This run uses the ASAP7 PDK with modified .lib files. The gates' delay, capacitance and power values were changed, so the results differ from those of the original ASAP7. The other PDK files (.lef, .gds, wire RC) are unchanged.

[config.mk]
export PLATFORM = asap7
export DESIGN_NAME = mem_port_arbiter
export DESIGN_NICKNAME = d
export VERILOG_FILES = /design/src/rtl/mem_port_arbiter.sv
export SDC_FILE = /design/constraint.sdc
export NUM_CORES = 1
export LEC_CHECK = 0
export BC_NLDM_LIB_FILES = /design/modified/asap7sc7p5t_AO_RVT_FF_nldm_211120.lib /design/modified/asap7sc7p5t_INVBUF_RVT_FF_nldm_220122.lib /design/modified/asap7sc7p5t_OA_RVT_FF_nldm_211120.lib /design/modified/asap7sc7p5t_SIMPLE_RVT_FF_nldm_211120.lib /design/modified/asap7sc7p5t_SEQ_RVT_FF_nldm_220123.lib
export BUFFER_PORTS_ARGS = -buffer_cell BUFx2_ASAP7_75t_R
export CAP_MARGIN = 20
export CORE_MARGIN = 0.75
export CORE_UTILIZATION = 36
export CORNER = BC
export DETAILED_ROUTE_END_ITERATION = 8
export PLACE_DENSITY = 0.82
export SLEW_MARGIN = 25
export SYNTH_ARGS = -nofsm -noshare
export SYNTH_HDL_FRONTEND = slang
export SYNTH_SLANG_ARGS = --single-unit
[constraint.sdc]
# times in ps, capacitances in fF
create_clock -name clk -period 245 [get_ports clk]
set_input_delay 49 -clock clk [delete_from_list [all_inputs] [get_ports clk]]
set_output_delay 49 -clock clk [all_outputs]
set_load 0.5 [all_outputs]
[src/rtl/mem_port_arbiter.sv]
// mem_port_arbiter: round-robin arbiter sharing the single port of the data
// memory between NUM_REQ requesters (index 0 = CPU core), with read-data return
// routed to the requester that issued the read.
//
// Optional feature macro: MEM_ARB_LOCK_EN
//   defined   -> bus lock: ARB/LOCKED FSM, owner and lock_cnt implemented
//   undefined -> pure round-robin; lock port and LOCK_MAX are ignored
//
// Ports:
//   clk, reset        clock, asynchronous active-high reset
//   req/we/lock       per-requester request, write enable, lock request
//   addr/wdata        flat buses, requester i at [i*W +: W]
//   gnt               one-hot combinational grant (access accepted this cycle)
//   rvalid/rdata      registered read return, rdata qualified by rvalid
//   mem_en/mem_we/mem_addr/mem_wdata  memory port (combinational from grant)
//   mem_rdata         memory read data, one cycle after a read
module mem_port_arbiter #(
  parameter int unsigned NUM_REQ  = 3,
  parameter int unsigned ADDR_W   = 5,
  parameter int unsigned DATA_W   = 10,
  parameter int unsigned LOCK_MAX = 8
) (
  input  logic                      clk,
  input  logic                      reset,
  input  logic [NUM_REQ-1:0]        req,
  input  logic [NUM_REQ-1:0]        we,
  input  logic [NUM_REQ-1:0]        lock,
  input  logic [NUM_REQ*ADDR_W-1:0] addr,
  input  logic [NUM_REQ*DATA_W-1:0] wdata,
  output logic [NUM_REQ-1:0]        gnt,
  output logic [NUM_REQ-1:0]        rvalid,
  output logic [DATA_W-1:0]         rdata,
  output logic                      mem_en,
  output logic                      mem_we,
  output logic [ADDR_W-1:0]         mem_addr,
  output logic [DATA_W-1:0]         mem_wdata,
  input  logic [DATA_W-1:0]         mem_rdata
);

  localparam int unsigned PTR_W = (NUM_REQ > 1) ? $clog2(NUM_REQ) : 1;

  logic [PTR_W-1:0]   ptr_q, ptr_d;
  logic [NUM_REQ-1:0] rvalid_q, rvalid_d;

  logic               rr_found;
  logic [PTR_W-1:0]   rr_idx;
  logic               grant_any;
  logic [PTR_W-1:0]   win_idx;

  function automatic logic [PTR_W-1:0] next_idx(input logic [PTR_W-1:0] k);
    if (32'(k) >= NUM_REQ - 1) return '0;
    return k + PTR_W'(1);
  endfunction

  // First requesting index at or after ptr, with wrap-around
  always_comb begin
    int unsigned idx;
    rr_found = 1'b0;
    rr_idx   = '0;
    idx      = 0;
    for (int unsigned off = 0; off < NUM_REQ; off++) begin
      idx = 32'(ptr_q) + off;
      if (idx >= NUM_REQ) idx = idx - NUM_REQ;
      if (!rr_found && req[idx]) begin
        rr_found = 1'b1;
        rr_idx   = PTR_W'(idx);
      end
    end
  end

`ifdef MEM_ARB_LOCK_EN
  localparam int unsigned CNT_W = $clog2(LOCK_MAX + 1);

  typedef enum logic {ARB = 1'b0, LOCKED = 1'b1} state_t;

  state_t           state_q, state_d;
  logic [PTR_W-1:0] owner_q, owner_d;
  logic [CNT_W-1:0] lock_cnt_q, lock_cnt_d;
  logic             lock_hold;
  logic             cnt_last;

  // The lock is only honoured while the owner keeps lock high; dropping it
  // releases the bus in the same cycle so others can win immediately.
  always_comb begin
    lock_hold = (state_q == LOCKED) && lock[owner_q];
    cnt_last  = (32'(lock_cnt_q) + 1) >= LOCK_MAX;
    if (lock_hold) begin
      grant_any = req[owner_q];
      win_idx   = owner_q;
    end else begin
      grant_any = rr_found;
      win_idx   = rr_idx;
    end
  end

  // State register
  always_ff @(posedge clk or posedge reset) begin
    if (reset) begin
      state_q    <= ARB;
      owner_q    <= '0;
      lock_cnt_q <= '0;
      ptr_q      <= '0;
      rvalid_q   <= '0;
    end else begin
      state_q    <= state_d;
      owner_q    <= owner_d;
      lock_cnt_q <= lock_cnt_d;
      ptr_q      <= ptr_d;
      rvalid_q   <= rvalid_d;
    end
  end

  // Next-state logic
  always_comb begin
    state_d    = state_q;
    owner_d    = owner_q;
    lock_cnt_d = lock_cnt_q;
    ptr_d      = ptr_q;
    if (lock_hold) begin
      // Owner grants do not move ptr until the forced release
      if (grant_any) begin
        if (cnt_last) begin
          state_d    = ARB;
          lock_cnt_d = '0;
          ptr_d      = next_idx(owner_q);
        end else begin
          lock_cnt_d = lock_cnt_q + CNT_W'(1);
        end
      end
    end else begin
      if (state_q == LOCKED) begin
        state_d    = ARB;
        lock_cnt_d = '0;
        ptr_d      = next_idx(owner_q);
      end
      if (grant_any) begin
        ptr_d = next_idx(win_idx);
        if (lock[win_idx] && LOCK_MAX > 1) begin
          state_d    = LOCKED;
          owner_d    = win_idx;
          lock_cnt_d = CNT_W'(1);
        end
      end
    end
  end
`else
  logic unused_lock_cfg;
  assign unused_lock_cfg = ^{lock, 32'(LOCK_MAX)};

  always_comb begin
    grant_any = rr_found;
    win_idx   = rr_idx;
  end

  always_ff @(posedge clk or posedge reset) begin
    if (reset) begin
      ptr_q    <= '0;
      rvalid_q <= '0;
    end else begin
      ptr_q    <= ptr_d;
      rvalid_q <= rvalid_d;
    end
  end

  always_comb begin
    ptr_d = ptr_q;
    if (grant_any) ptr_d = next_idx(win_idx);
  end
`endif

  // Grant decode and memory port mux; everything forced to 0 during reset
  always_comb begin
    gnt       = '0;
    mem_en    = 1'b0;
    mem_we    = 1'b0;
    mem_addr  = '0;
    mem_wdata = '0;
    if (grant_any && !reset) begin
      gnt[win_idx] = 1'b1;
      mem_en       = 1'b1;
      mem_we       = we[win_idx];
      mem_addr     = addr[32'(win_idx)*ADDR_W +: ADDR_W];
      mem_wdata    = wdata[32'(win_idx)*DATA_W +: DATA_W];
    end
  end

  // A granted read returns exactly one cycle later to the same requester
  always_comb begin
    rvalid_d = gnt & ~we;
  end

  // Memory output is already registered; gate it so rdata is 0 without rvalid
  assign rvalid = rvalid_q;
  assign rdata  = (|rvalid_q) ? mem_rdata : '0;

endmodule

[asap7_excerpts/config.mk]
# From asap7/config.mk (excerpt)
# A value set with ?= is a default, which the design's own settings replace.
export DONT_USE_CELLS          = *x1p*_ASAP7* *xp*_ASAP7*
export DONT_USE_CELLS          += SDF* ICG*
export IO_PLACER_H             ?= M4
export IO_PLACER_V             ?= M5
export MIN_ROUTING_LAYER       ?= M2
export MIN_CLK_ROUTING_LAYER   ?= M4
export MAX_ROUTING_LAYER       ?= M7
[asap7_excerpts/tech.lef]
# From asap7/lef/asap7_tech_1x_201209.lef (excerpt)
LAYER M2
  TYPE ROUTING ;
  DIRECTION HORIZONTAL ;
  WIDTH 0.018 ;
  PITCH 0.045 0.036 ;
END M2
LAYER M3
  TYPE ROUTING ;
  DIRECTION VERTICAL ;
  PITCH 0.036 ;
  WIDTH 0.018 ;
END M3
LAYER M4
  TYPE ROUTING ;
  DIRECTION HORIZONTAL ;
  PITCH 0.048 ;
  WIDTH 0.024 ;
END M4
LAYER M5
  TYPE ROUTING ;
  DIRECTION VERTICAL ;
  PITCH 0.048 ;
  WIDTH 0.024 ;
END M5
LAYER M6
  TYPE ROUTING ;
  DIRECTION HORIZONTAL ;
  PITCH 0.064 ;
  WIDTH 0.032 ;
END M6
LAYER M7
  TYPE ROUTING ;
  DIRECTION VERTICAL ;
  PITCH 0.064 ;
  WIDTH 0.032 ;
  TYPE ROUTING ;
  DIRECTION VERTICAL ;
END M7
# From asap7/lef/asap7sc7p5t_28_R_1x_220121a.lef (excerpt)
SITE asap7sc7p5t
  CLASS CORE ;
  SIZE 0.054 BY 0.270 ;
END asap7sc7p5t
[asap7_excerpts/setRC.tcl]
# From asap7/setRC.tcl (excerpt)
# Resistance in kohm and capacitance in fF, per um of wire. Final timing uses extracted values instead.
set_layer_rc -layer M2 -resistance 4.62311E-02 -capacitance 1.84542E-01
set_layer_rc -layer M3 -resistance 3.63251E-02 -capacitance 1.53955E-01
set_layer_rc -layer M4 -resistance 2.03083E-02 -capacitance 1.89434E-01
set_layer_rc -layer M5 -resistance 1.93005E-02 -capacitance 1.71593E-01
set_layer_rc -layer M6 -resistance 1.18619E-02 -capacitance 1.76146E-01
set_layer_rc -layer M7 -resistance 1.25311E-02 -capacitance 1.47030E-01
set_wire_rc -signal -resistance 3.23151E-02 -capacitance 1.73323E-01
set_wire_rc -clock -resistance 5.13971E-02 -capacitance 1.44549E-01
[asap7_excerpts/modified/cells.lib]
/* Modified .lib (not the original ASAP7 values) */
/* An excerpt, not the whole library; the values are the modified ones that the flow read. Cells:
   for some kinds of gate, the type with the most total area after synthesis of run 1. Some cells of
   the worst setup path after layout of run 1 are included. Delay tables are given for some arcs of
   that path, cut to the rows and columns near its slews and loads. Where several tables fit an
   arc's edges, the slowest sets its delay; tables that set no delay on this path are left out.
   Further tables are examples, with their first few index points only. All files have the units and
   conditions of the first. Everything else is left out. */
/* /design/modified/asap7sc7p5t_AO_RVT_FF_nldm_211120.lib (modified) */
library (asap7sc7p5t_AO_RVT_FF_nldm_211120) {
  delay_model : table_lookup;
  capacitive_load_unit (1,ff);
  leakage_power_unit : "1pW";
  time_unit : "1ps";
  voltage_unit : "1V";
  nom_voltage : 0.77;
  lu_table_template (delay_template_7x7_x1) {
    variable_1 : input_net_transition;
    variable_2 : total_output_net_capacitance;
  }
  power_lut_template (power_template_7x7_x1) {
    variable_1 : input_transition_time;
    variable_2 : total_output_net_capacitance;
  }
  cell (AO21x1_ASAP7_75t_R) {
    area : 0.08748;
    leakage_power () {
      value : 37.7269;
    }
    pin (Y) {
      direction : output;
      function : "(A1 * A2) + (B)";
      timing () {
        related_pin : "B";
        timing_sense : positive_unate;
        timing_type : combinational;
        when : "(!A1 * A2)";
        cell_rise (delay_template_7x7_x1) {
          index_1 ("10, 20");
          index_2 ("0.72, 1.44, 2.88, 5.76");
          values ( \
            "10.412, 12.2658, 15.7244, 22.4355", \
            "12.2789, 14.1711, 17.6642, 24.3957" \
          );
        }
      }
      internal_power () {
        related_pin : "B";
        when : "(!A1 * !A2)";
        rise_power (power_template_7x7_x1) {
          index_1 ("5, 10");
          index_2 ("0.72, 1.44");
          values ( \
            "0.107124, 0.112164", \
            "0.101981, 0.106127" \
          );
        }
      }
    }
    pin (A1) {
      direction : input;
      capacitance : 0.539407;
    }
    pin (A2) {
      direction : input;
      capacitance : 0.551731;
    }
    pin (B) {
      direction : input;
      capacitance : 0.551983;
    }
  }
  cell (AOI221x1_ASAP7_75t_R) {
    area : 0.20412;
    pin (Y) {
      direction : output;
      function : "(!A1 * !B1 * !C) + (!A1 * !B2 * !C) + (!A2 * !B1 * !C) + (!A2 * !B2 * !C)";
      timing () {
        related_pin : "B1";
        timing_sense : negative_unate;
        timing_type : combinational;
        when : "(A1 * !A2 * B2 * !C)";
        cell_fall (delay_template_7x7_x1) {
          index_1 ("5, 10, 20");
          index_2 ("0.72, 1.44, 2.88");
          values ( \
            "9.02141, 11.6865, 16.8399", \
            "10.1975, 12.9536, 18.1769", \
            "12.6707, 15.5397, 20.7296" \
          );
        }
      }
    }
    pin (A1) {
      direction : input;
      capacitance : 0.848827;
    }
    pin (A2) {
      direction : input;
      capacitance : 0.808847;
    }
    pin (B1) {
      direction : input;
      capacitance : 0.85091;
    }
    pin (B2) {
      direction : input;
      capacitance : 0.815362;
    }
    pin (C) {
      direction : input;
      capacitance : 0.829407;
    }
  }
}
/* /design/modified/asap7sc7p5t_INVBUF_RVT_FF_nldm_220122.lib (modified) */
library (asap7sc7p5t_INVBUF_RVT_FF_nldm_211120) {
  lu_table_template (delay_template_7x7_x1) {
    variable_1 : input_net_transition;
    variable_2 : total_output_net_capacitance;
  }
  cell (BUFx2_ASAP7_75t_R) {
    area : 0.0729;
    leakage_power () {
      value : 56.5361;
    }
    pin (Y) {
      direction : output;
      function : "A";
      timing () {
        related_pin : "A";
        timing_sense : positive_unate;
        timing_type : combinational;
        cell_rise (delay_template_7x7_x1) {
          index_1 ("5, 10");
          index_2 ("2.88, 5.76");
          values ( \
            "12.4196, 15.7825", \
            "13.6792, 17.0441" \
          );
        }
        cell_fall (delay_template_7x7_x1) {
          index_1 ("5, 10");
          index_2 ("1.44, 2.88");
          values ( \
            "10.984, 12.7965", \
            "12.3271, 14.141" \
          );
        }
      }
    }
    pin (A) {
      direction : input;
      capacitance : 0.617435;
    }
  }
  cell (INVx1_ASAP7_75t_R) {
    area : 0.04374;
    leakage_power () {
      value : 15.9819;
    }
    pin (Y) {
      direction : output;
      function : "!A";
      timing () {
        related_pin : "A";
        timing_sense : negative_unate;
        timing_type : combinational;
        cell_rise (delay_template_7x7_x1) {
          index_1 ("5, 10, 20");
          index_2 ("0.72, 1.44, 2.88");
          values ( \
            "4.42733, 6.11076, 9.4072", \
            "5.68724, 7.54427, 10.8259", \
            "7.47025, 9.93696, 13.8239" \
          );
        }
      }
    }
    pin (A) {
      direction : input;
      capacitance : 0.840971;
    }
  }
}
/* /design/modified/asap7sc7p5t_OA_RVT_FF_nldm_211120.lib (modified) */
library (asap7sc7p5t_OA_RVT_FF_nldm_211120) {
  lu_table_template (delay_template_7x7_x1) {
    variable_1 : input_net_transition;
    variable_2 : total_output_net_capacitance;
  }
  cell (OA21x2_ASAP7_75t_R) {
    area : 0.10206;
    leakage_power () {
      value : 50.909;
    }
    pin (Y) {
      direction : output;
      function : "(A1 * B) + (A2 * B)";
      timing () {
        related_pin : "A1";
        timing_sense : positive_unate;
        timing_type : combinational;
        cell_rise (delay_template_7x7_x1) {
          index_1 ("5, 10");
          index_2 ("1.44, 2.88, 5.76");
          values ( \
            "9.46806, 11, 13.624", \
            "10.3528, 11.885, 14.507" \
          );
        }
      }
    }
    pin (A1) {
      direction : input;
      capacitance : 0.624541;
    }
    pin (A2) {
      direction : input;
      capacitance : 0.654975;
    }
    pin (B) {
      direction : input;
      capacitance : 0.642684;
    }
  }
}
/* /design/modified/asap7sc7p5t_SIMPLE_RVT_FF_nldm_211120.lib (modified) */
library (asap7sc7p5t_SIMPLE_RVT_FF_nldm_250407) {
  lu_table_template (delay_template_7x7) {
    variable_1 : input_net_transition;
    variable_2 : total_output_net_capacitance;
  }
  power_lut_template (power_template_7x7) {
    variable_1 : input_transition_time;
    variable_2 : total_output_net_capacitance;
  }
  cell (AND2x2_ASAP7_75t_R) {
    area : 0.08748;
    cell_leakage_power : 40.2114;
    leakage_power () {
      value : 40.2114;
    }
    pin (Y) {
      direction : output;
      function : "(A * B)";
      timing () {
        related_pin : "B";
        timing_sense : positive_unate;
        timing_type : combinational;
        cell_fall (delay_template_7x7) {
          index_1 ("20, 40");
          index_2 ("1.44, 2.88");
          values ( \
            "19.7081, 22.0476", \
            "24.7586, 27.246" \
          );
        }
      }
      internal_power () {
        related_pin : "B";
        rise_power (power_template_7x7) {
          index_1 ("5, 10");
          index_2 ("1.44, 2.88");
          values ( \
            "0.508177, 0.525147", \
            "0.500493, 0.515326" \
          );
        }
      }
    }
    pin (A) {
      direction : input;
      capacitance : 0.74084;
    }
    pin (B) {
      direction : input;
      capacitance : 0.755884;
    }
  }
  cell (MAJx2_ASAP7_75t_R) {
    area : 0.13122;
    cell_leakage_power : 56.9247;
    leakage_power () {
      value : 56.9247;
    }
    pin (Y) {
      direction : output;
      function : "(A * B) + (A * C) + (B * C)";
      timing () {
        related_pin : "A";
        timing_sense : positive_unate;
        timing_type : combinational;
        cell_rise (delay_template_7x7) {
          index_1 ("5, 10");
          index_2 ("1.44, 2.88, 5.76");
          values ( \
            "13.0617, 15.0825, 18.5396", \
            "14.1969, 16.2146, 19.6633" \
          );
        }
      }
    }
    pin (A) {
      direction : input;
      capacitance : 0.613883;
    }
    pin (B) {
      direction : input;
      capacitance : 1.16315;
    }
    pin (C) {
      direction : input;
      capacitance : 1.00167;
    }
  }
  cell (NOR2x1_ASAP7_75t_R) {
    area : 0.08748;
    cell_leakage_power : 26.6063;
    leakage_power () {
      value : 26.6063;
    }
    pin (Y) {
      direction : output;
      function : "(!A * !B)";
      timing () {
        related_pin : "A";
        timing_sense : negative_unate;
        timing_type : combinational;
        cell_rise (delay_template_7x7) {
          index_1 ("5, 10");
          index_2 ("0.72, 1.44");
          values ( \
            "4.8051, 6.14292", \
            "5.6682, 7.04872" \
          );
        }
      }
    }
    pin (A) {
      direction : input;
      capacitance : 0.958707;
    }
    pin (B) {
      direction : input;
      capacitance : 0.971687;
    }
  }
  cell (OR3x1_ASAP7_75t_R) {
    area : 0.08748;
    cell_leakage_power : 29.1227;
    leakage_power () {
      value : 29.1227;
    }
    pin (Y) {
      direction : output;
      function : "(A) + (B) + (C)";
      timing () {
        related_pin : "A";
        timing_sense : positive_unate;
        timing_type : combinational;
        cell_rise (delay_template_7x7) {
          index_1 ("5, 10, 20");
          index_2 ("0.72, 1.44, 2.88");
          values ( \
            "6.79016, 8.20495, 10.8567", \
            "7.7467, 9.16327, 11.8202", \
            "9.05325, 10.4902, 13.1835" \
          );
        }
      }
    }
    pin (A) {
      direction : input;
      capacitance : 0.758286;
    }
    pin (B) {
      direction : input;
      capacitance : 0.711297;
    }
    pin (C) {
      direction : input;
      capacitance : 0.749671;
    }
  }
  cell (TIEHIx1_ASAP7_75t_R) {
    area : 0.04374;
    cell_leakage_power : 0.432423;
    leakage_power () {
      value : 0.432423;
    }
    pin (H) {
      direction : output;
      function : "1";
    }
  }
}
/* /design/modified/asap7sc7p5t_SEQ_RVT_FF_nldm_220123.lib (modified) */
library (asap7sc7p5t_SEQ_RVT_FF_nldm_220123) {
  lu_table_template (delay_template_7x7) {
    variable_1 : input_net_transition;
    variable_2 : total_output_net_capacitance;
  }
  power_lut_template (passive_power_template_7x1) {
    variable_1 : input_transition_time;
  }
  cell (DFFASRHQNx1_ASAP7_75t_R) {
    area : 0.37908;
    leakage_power () {
      value : 152.537;
    }
    pin (QN) {
      direction : output;
      function : "IQN";
      timing () {
        related_pin : "CLK";
        timing_sense : non_unate;
        timing_type : rising_edge;
        cell_rise (delay_template_7x7) {
          index_1 ("5, 10");
          index_2 ("0.72, 1.44");
          values ( \
            "24.383, 26.714", \
            "25.3829, 27.7207" \
          );
        }
      }
    }
    pin (CLK) {
      direction : input;
      capacitance : 0.523278;
      internal_power () {
        when : "(!D * !RESETN * !SETN * !QN)";
        rise_power (passive_power_template_7x1) {
          index_1 ("5, 10");
          values ( \
            "0.19401, 0.191203" \
          );
        }
      }
    }
    pin (D) {
      direction : input;
      capacitance : 0.648366;
    }
    pin (RESETN) {
      direction : input;
      capacitance : 0.835025;
    }
    pin (SETN) {
      direction : input;
      capacitance : 1.21104;
    }
    ff (IQN,IQNN) {
      clear : "!SETN";
      clocked_on : "CLK";
      next_state : "!D";
      preset : "!RESETN";
    }
  }
}
Results with the modified .lib:
# Use of the excerpt's cells after synthesis of run 1
# synth_cell_usage
cell	n	area_um2
AND2x2	28	2.449
DFFASRHQNx1	5	1.895
AO21x1	17	1.487
INVx1	12	0.525
BUFx2	6	0.437
AOI221x1	1	0.204
OA21x2	2	0.204
OR3x1	2	0.175
MAJx2	1	0.131
NOR2x1	1	0.087
TIEHIx1	1	0.044
types not in the excerpt (12)	30	3.762
all cells	106	11.402

# Slew, load and delay along the final worst setup path of run 1
# Loads are pin plus wire capacitance. Wire resistance can move a delay away from a plain table lookup.
# layout_path_start
kind	input to output
input_arrival_ps	49.0
# layout_path_arcs
cell	pins	edges	input_wire_delay_ps	in_slew_ps	output_load_fF	cell_delay_ps
BUFx2	A->Y	rise->rise	0.0	0.1	5.58	14.1
AO21x1	B->Y	rise->rise	0.3	16.6	1.63	13.9
AOI221x1	B1->Y	rise->fall	0.2	11.8	0.80	11.0
BUFx3	A->Y	fall->fall	0.1	20.4	16.45	23.5
AND2x2	B->Y	fall->fall	2.2	27.7	0.78	20.5
AO21x1	B->Y	fall->fall	0.1	6.4	0.68	13.4
AO22x2	B2->Y	fall->fall	0.1	6.6	0.90	15.6
BUFx2	A->Y	fall->fall	0.1	7.4	0.67	10.7
# layout_path_end
t_arrival_ps	174.7
t_required_ps	196.0
setup_slack_ps	21.3

Results with the modified .lib:
==> results of run 1 <==
cells by family after synthesis:
kind of cell	share of synthesized area [%]
AO/OA/AOI/OAI	41.8
AND/OR/NAND/NOR	29.5
buffers and inverters	10.5
flip-flops	16.6
adder cells (fa/ha/maj)	1.15
other	0.384
layer usage:
metal | GRT usage, % | part of all wire [%] | up-vias
M1 | - | - | 565
M2 | 15.0 | 30 | 677
M6 | 0 | 0 | 0
M7 | 0 | 0 | -
M3 | 18.7 | 45 | 131
M5 | 6.17 | 12 | 0
M4 | 4.45 | 13 | 53
critical path: stages:
cell	delay, ps
BUFx2	14
AO21x1	14
AOI221x1	11
BUFx3	24
AND2x2	21
AO21x1	13
AO22x2	16
BUFx2	11
where the power goes:
| part | leakage (nW) | internal (W) | switching (W) |
|---|---|---|---|
| Clock | 0.113 | 0.0000120 | 0.0000129 |
| Combinational | 5.61 | 0.0000513 | 0.0000477 |
| Sequential | 0.430 | 0.0000146 | 0.00000407 |
final timing paths:
path	slack, ps	end
setup / recovery	21	mem_wdata[4]
hold / removal	44	rvalid[0]$_DFF_PP0_
setup reg to reg	89	rvalid[0]$_DFF_PP0_
hold reg to reg	52	ptr_q[1]$_DFFE_PP0P_
max in group asynchronous	190	rvalid[0]$_DFF_PP0_
min in group asynchronous	44	ptr_q[0]$_DFFE_PP0P_
Yosys cell counts, types with 2 or more instances:
master / count
AO22x1: 8
OA21x2: 2
AND3x1: 4
AO21x1: 17
AO32x1: 2
AO22x2: 8
AND2x2: 28
DFFASRHQNx1: 5
OR3x1: 2
INVx1: 12
BUFx2: 6
sequential cells by signal, indices dropped and copies added, names as in the netlist:
name	cells
rvalid	3
ptr_q	2
final cells by class:
type                    instances  area [um^2]
clock buffers                   4        0.292
fillers                       180         10.8
inverters                      12        0.525
multi-input cells              80         8.27
flip-flops and latches          5         1.90
well taps                      40         1.17
tie cells                       5        0.219
repair buffers                 98         7.19
through the flow:
stage,hold slack [ps],power [W]
floorplan,51.7,0.0000841
global placement,50.5,0.000116
detailed placement,50.8,0.000118
CTS,43.6,0.000143
global route,43.9,0.000151
finish,44.2,0.000142
cell usage in the layout, fill, tap and decap left out:
master       count
AND2x2          28
AND3x1           4
AND4x1           1
AO21x1          17
AO221x2          1
AO22x1           8
AO22x2           8
AO32x1           2
AOI21x1          1
AOI221x1         1
BUFx2           99
BUFx3            3
DFFASRHQNx1      5
INVx1           12
MAJx2            1
NOR2x1           1
OA21x2           2
OAI22x1          1
OR3x1            2
OR3x2            1
OR4x1            1
TIEHIx1          5
==> impl_metrics.yaml, run 1 <==
outcome:
  status: "finished clean"
critical_path:
  endpoint_kind: "primary output"
  required_ps: 196
  worstSetupPathType: "in2out"
  cp.arrival_ps: 175
  worstPathMaxFanout: 18
  reg2reg_depth: 4
  crit_start: "req[0]"
  rr_startpoint: "ptr_q[0]$_DFFE_PP0P_"
  start_kind: "input port"
final_layout:
  fin_cells: 244
  final_area_um2: 19.6
  antenna_cells: 0
  drive_gt1_share_pct: 70.1
  final_util_pct: 64.5
  area_growth_pct: 71.5
  fin_nets: 271
power:
  peakVddDrop_mv: 3.12
  power.density_nw_per_um2: 7290
  p_leak_nw: 6.15
floorplanning:
  fp.dieH_um: 7.13
  die_x_um: 7.13
  fp-row-count: 20
  die-area_um2: 50.8
  core_area_um2: 30.3
  initial_core_util_pct: 37.6
  ios: 99
synth:
  ys_seq_area_share_pct: 16.6
  synth_area_leaders: "AND2x2 21%, DFFASRHQNx1 17%, AO21x1 13%"
  synth_seq_cells: 5
  synthDistinctLibCells: 23
  synthCells: 106
  synth_top_area_share_pct: 21.5
  syn_area_um2: 11.4
  yosys.area.top_type: "AND2x2"
  yosysWarnings: 1
  synth_area_per_cell_um2: 0.108
  async_flop_share_pct: 100
  synth-main-ff-cell: "DFFASRHQNx1"
timing:
  fin_skew_ps: 0.954
  fin_crit_sh_pct: 91.3
  tightest_slew_ps: 75.0
  fmax_mhz: 4470
  report.final.slew_viol_count: 0
  maxSlewHeadroom_pct: 76.6
  timing.final.ws_setup_ps: 21.3
  setup_viol: 0
  rsz0062_at_grt: "false"
  finalHoldViolCount: 0
  tns_ps: 0
  final.min_clock_period_ps: 224
placement:
  dpl_cell_area_um2: 19.3
  place_congestion: 0.517
  numPortBuffers: 95
  dp_cells: 240
  dp_hpwl_um: 327
  post-place-ws_ps: 23.2
route:
  ant_nets: 0
  viasPerCell: 5.84
  dr.pass1.iters: 3
  wl_m3_um: 163
  drc: 0
  wl_per_cell_um: 1.49
  vias: 1426
  wl_m2_um: 111
  m4WireLength_um: 47
  wl_um: 364
  drt_iter0_drc: 18
clocking:
  cts.sinks: 5
  postCtsSetupBuffers: 0
  clockBufferDepth: 2
  clk-insertion-delay-late_ps: 21
  htree_levels: 1
  cts_hold_buffers: 0
  path_clk_slew_ps: 7
  cts_resized: 0
  cts_tree: "done"
  cts_buffers: 3
  cts_root_buffer: "BUFx2"
grt:
  grt_overflow: 0
  grtUsageTotal_pct: 9.04
  grt_pass1_vias: 1504
  grt_max_degree: 19
  grt_pass1_wl_um: 595
min_path:
  hold_start: "we[0]"
  min_path_type: "in2reg"
  hold_path_depth: 3
job:
  cap_viol_max_count: 0
Note: power is estimated with default switching activity, not from simulation.
==> run 2: changes to the inputs <==
- RECOVER_POWER: not set -> 50
Results with the modified .lib:
==> run 2 against run 1 <==
Net effect:
- setup slack lost 7.2 ps
- maximum frequency shrank 3.1%
- design area shrank 0.22%
- clock skew is essentially flat
- count of clock-buffer cells in the layout is the same
- non-clock buffer count is the same
- clock power is essentially flat
- register-to-register slack is essentially flat
- critical path type unchanged
- critical path depth is the same
- sequential share of layout area is essentially flat
==> impl_metrics.yaml, run 2 (same netlist as run 1, synthesis figures left out) <==
timing:
  rsz0062_at_grt: "false"
  tightest_slew_ps: 74.6
  fin_skew_ps: 0.931
  setup_viol: 0
  finalHoldViolCount: 0
  fin_crit_sh_pct: 94.2
  fmax_mhz: 4330
  tns_ps: 0
  report.final.slew_viol_count: 0
  maxSlewHeadroom_pct: 76.7
  final.min_clock_period_ps: 231
route:
  ant_nets: 0
  viasPerCell: 5.85
  vias: 1427
  wl_per_cell_um: 1.50
  dr.pass1.iters: 3
  drc: 0
  drt_iter0_drc: 11
  wl_um: 365
floorplanning:
  fp.dieH_um: 7.13
  die-area_um2: 50.8
  fp-row-count: 20
  core_area_um2: 30.3
  ios: 99
  die_x_um: 7.13
  initial_core_util_pct: 37.6
final_layout:
  mostFrequentLayoutCells: "102 x BUFx2, 28 x AND2x2, 17 x AO21x1"
  fin_nets: 271
  largest_reg_flops: 3
  final_common_cell: "BUFx2"
  area_growth_pct: 71.1
  antenna_cells: 0
  num-fill-cells: 183
  drive_gt1_share_pct: 70.1
clocking:
  cts.sinks: 5
  cts_tree: "done"
  cts_buffers: 3
  path_clk_slew_ps: 7
  clk-insertion-delay-late_ps: 21
  postCtsSetupBuffers: 0
  cts_root_buffer: "BUFx2"
  cts_hold_buffers: 0
  clockBufferDepth: 2
  cts_resized: 0
  htree_levels: 1
power:
  p_leak_nw: 6.11
  power.density_nw_per_um2: 7280
  peakVddDrop_mv: 3.12
  power.total_w: 0.000142
critical_path:
  endpoint_kind: "primary output"
  start_kind: "input port"
  rr_startpoint: "ptr_q[0]$_DFFE_PP0P_"
  reg2reg_depth: 4
  reg2reg_to: "rvalid[0]$_DFF_PP0_"
  reg2reg_slack_ps: 89
  worstPathMaxFanout: 18
  worstSetupPathType: "in2out"
  required_ps: 196
  cp.arrival_ps: 182
grt:
  grtUsageTotal_pct: 9.04
  grt_overflow: 0
  grt_pass1_wl_um: 595
  grt_max_degree: 19
  grt_pass1_vias: 1504
placement:
  place_congestion: 0.517
  numPortBuffers: 95
  dp_hpwl_um: 327
min_path:
  hold_start: "we[0]"
  min_path_type: "in2reg"
  hold_path_depth: 3
  hold_path_end: "rvalid[0]$_DFF_PP0_"
job:
  cap_viol_max_count: 0
outcome:
  status: "finished clean"
-- run 2: cell types whose count changed in the layout (fill, tap and decap cells not counted) --
cell / before / now
BUFx2: 99 / 102
BUFx3: 3 / 0
-- run 2: per-stage QoR --
step / hold WS [ps] / worst slack [ps] / utilization (%) / cells / instance area, um^2
after floorplan: 51.7 / 35.7 / - / 110 / 11.6
after global placement: 50.5 / 25.6 / 63.5 / 240 / 19.3
after detailed placement: 50.8 / 23.2 / 63.5 / 240 / 19.3
after CTS: 43.6 / 22.7 / 64.5 / 244 / 19.6
after global routing: 43.9 / 7.71 / 64.3 / 244 / 19.5
final: 44.2 / 14.1 / 64.3 / 244 / 19.5
-- run 2: worst max-delay path by stage --
stage               cells past startpoint                  from      endpoint  slack [ps]
detailed placement                      8                req[0]  mem_wdata[4]          23
global route                            7  ptr_q[1]$_DFFE_PP0P_   mem_addr[0]           8
finish                                  8                req[0]   mem_addr[0]          14
CTS                                     8                req[0]  mem_wdata[4]          23
floorplan                               6                req[2]   mem_addr[3]          36
global placement                        8                req[0]  mem_wdata[3]          26
-- run 2: final cells by class --
class | instances | area, um^2 | area share (%)
tie | 5 | 0.219 | 1.12
inverter | 12 | 0.525 | 2.69
sequential | 5 | 1.90 | 9.72
clock buffer | 4 | 0.292 | 1.49
multi-input combinational | 80 | 8.27 | 42.4
tap | 40 | 1.17 | 5.98
timing repair buffer | 98 | 7.14 | 36.6
-- run 2: layer usage --
layer  track usage (%)  vias up  wire [um]
M1                   -      565          -
M2                15.0      677        109
M3                18.7      132        164
M4                4.45       53         48
M5                6.17        0         43
M6                   0        0          0
M7                   0        -          0
-- run 2: power by group --
| group | internal [W] | leakage, nW | switching [W] |
|---|---|---|---|
| Combinational | 0.0000510 | 5.56 | 0.0000475 |
| Clock | 0.0000120 | 0.113 | 0.0000129 |
| Sequential | 0.0000146 | 0.430 | 0.00000407 |
-- run 2: worst max-delay path, stage by stage --
cell      delay [ps]
BUFx2             14
AO21x1            14
AOI221x1          11
BUFx2             29
AND2x2            23
AO21x1            13
AO22x1            16
BUFx2             11
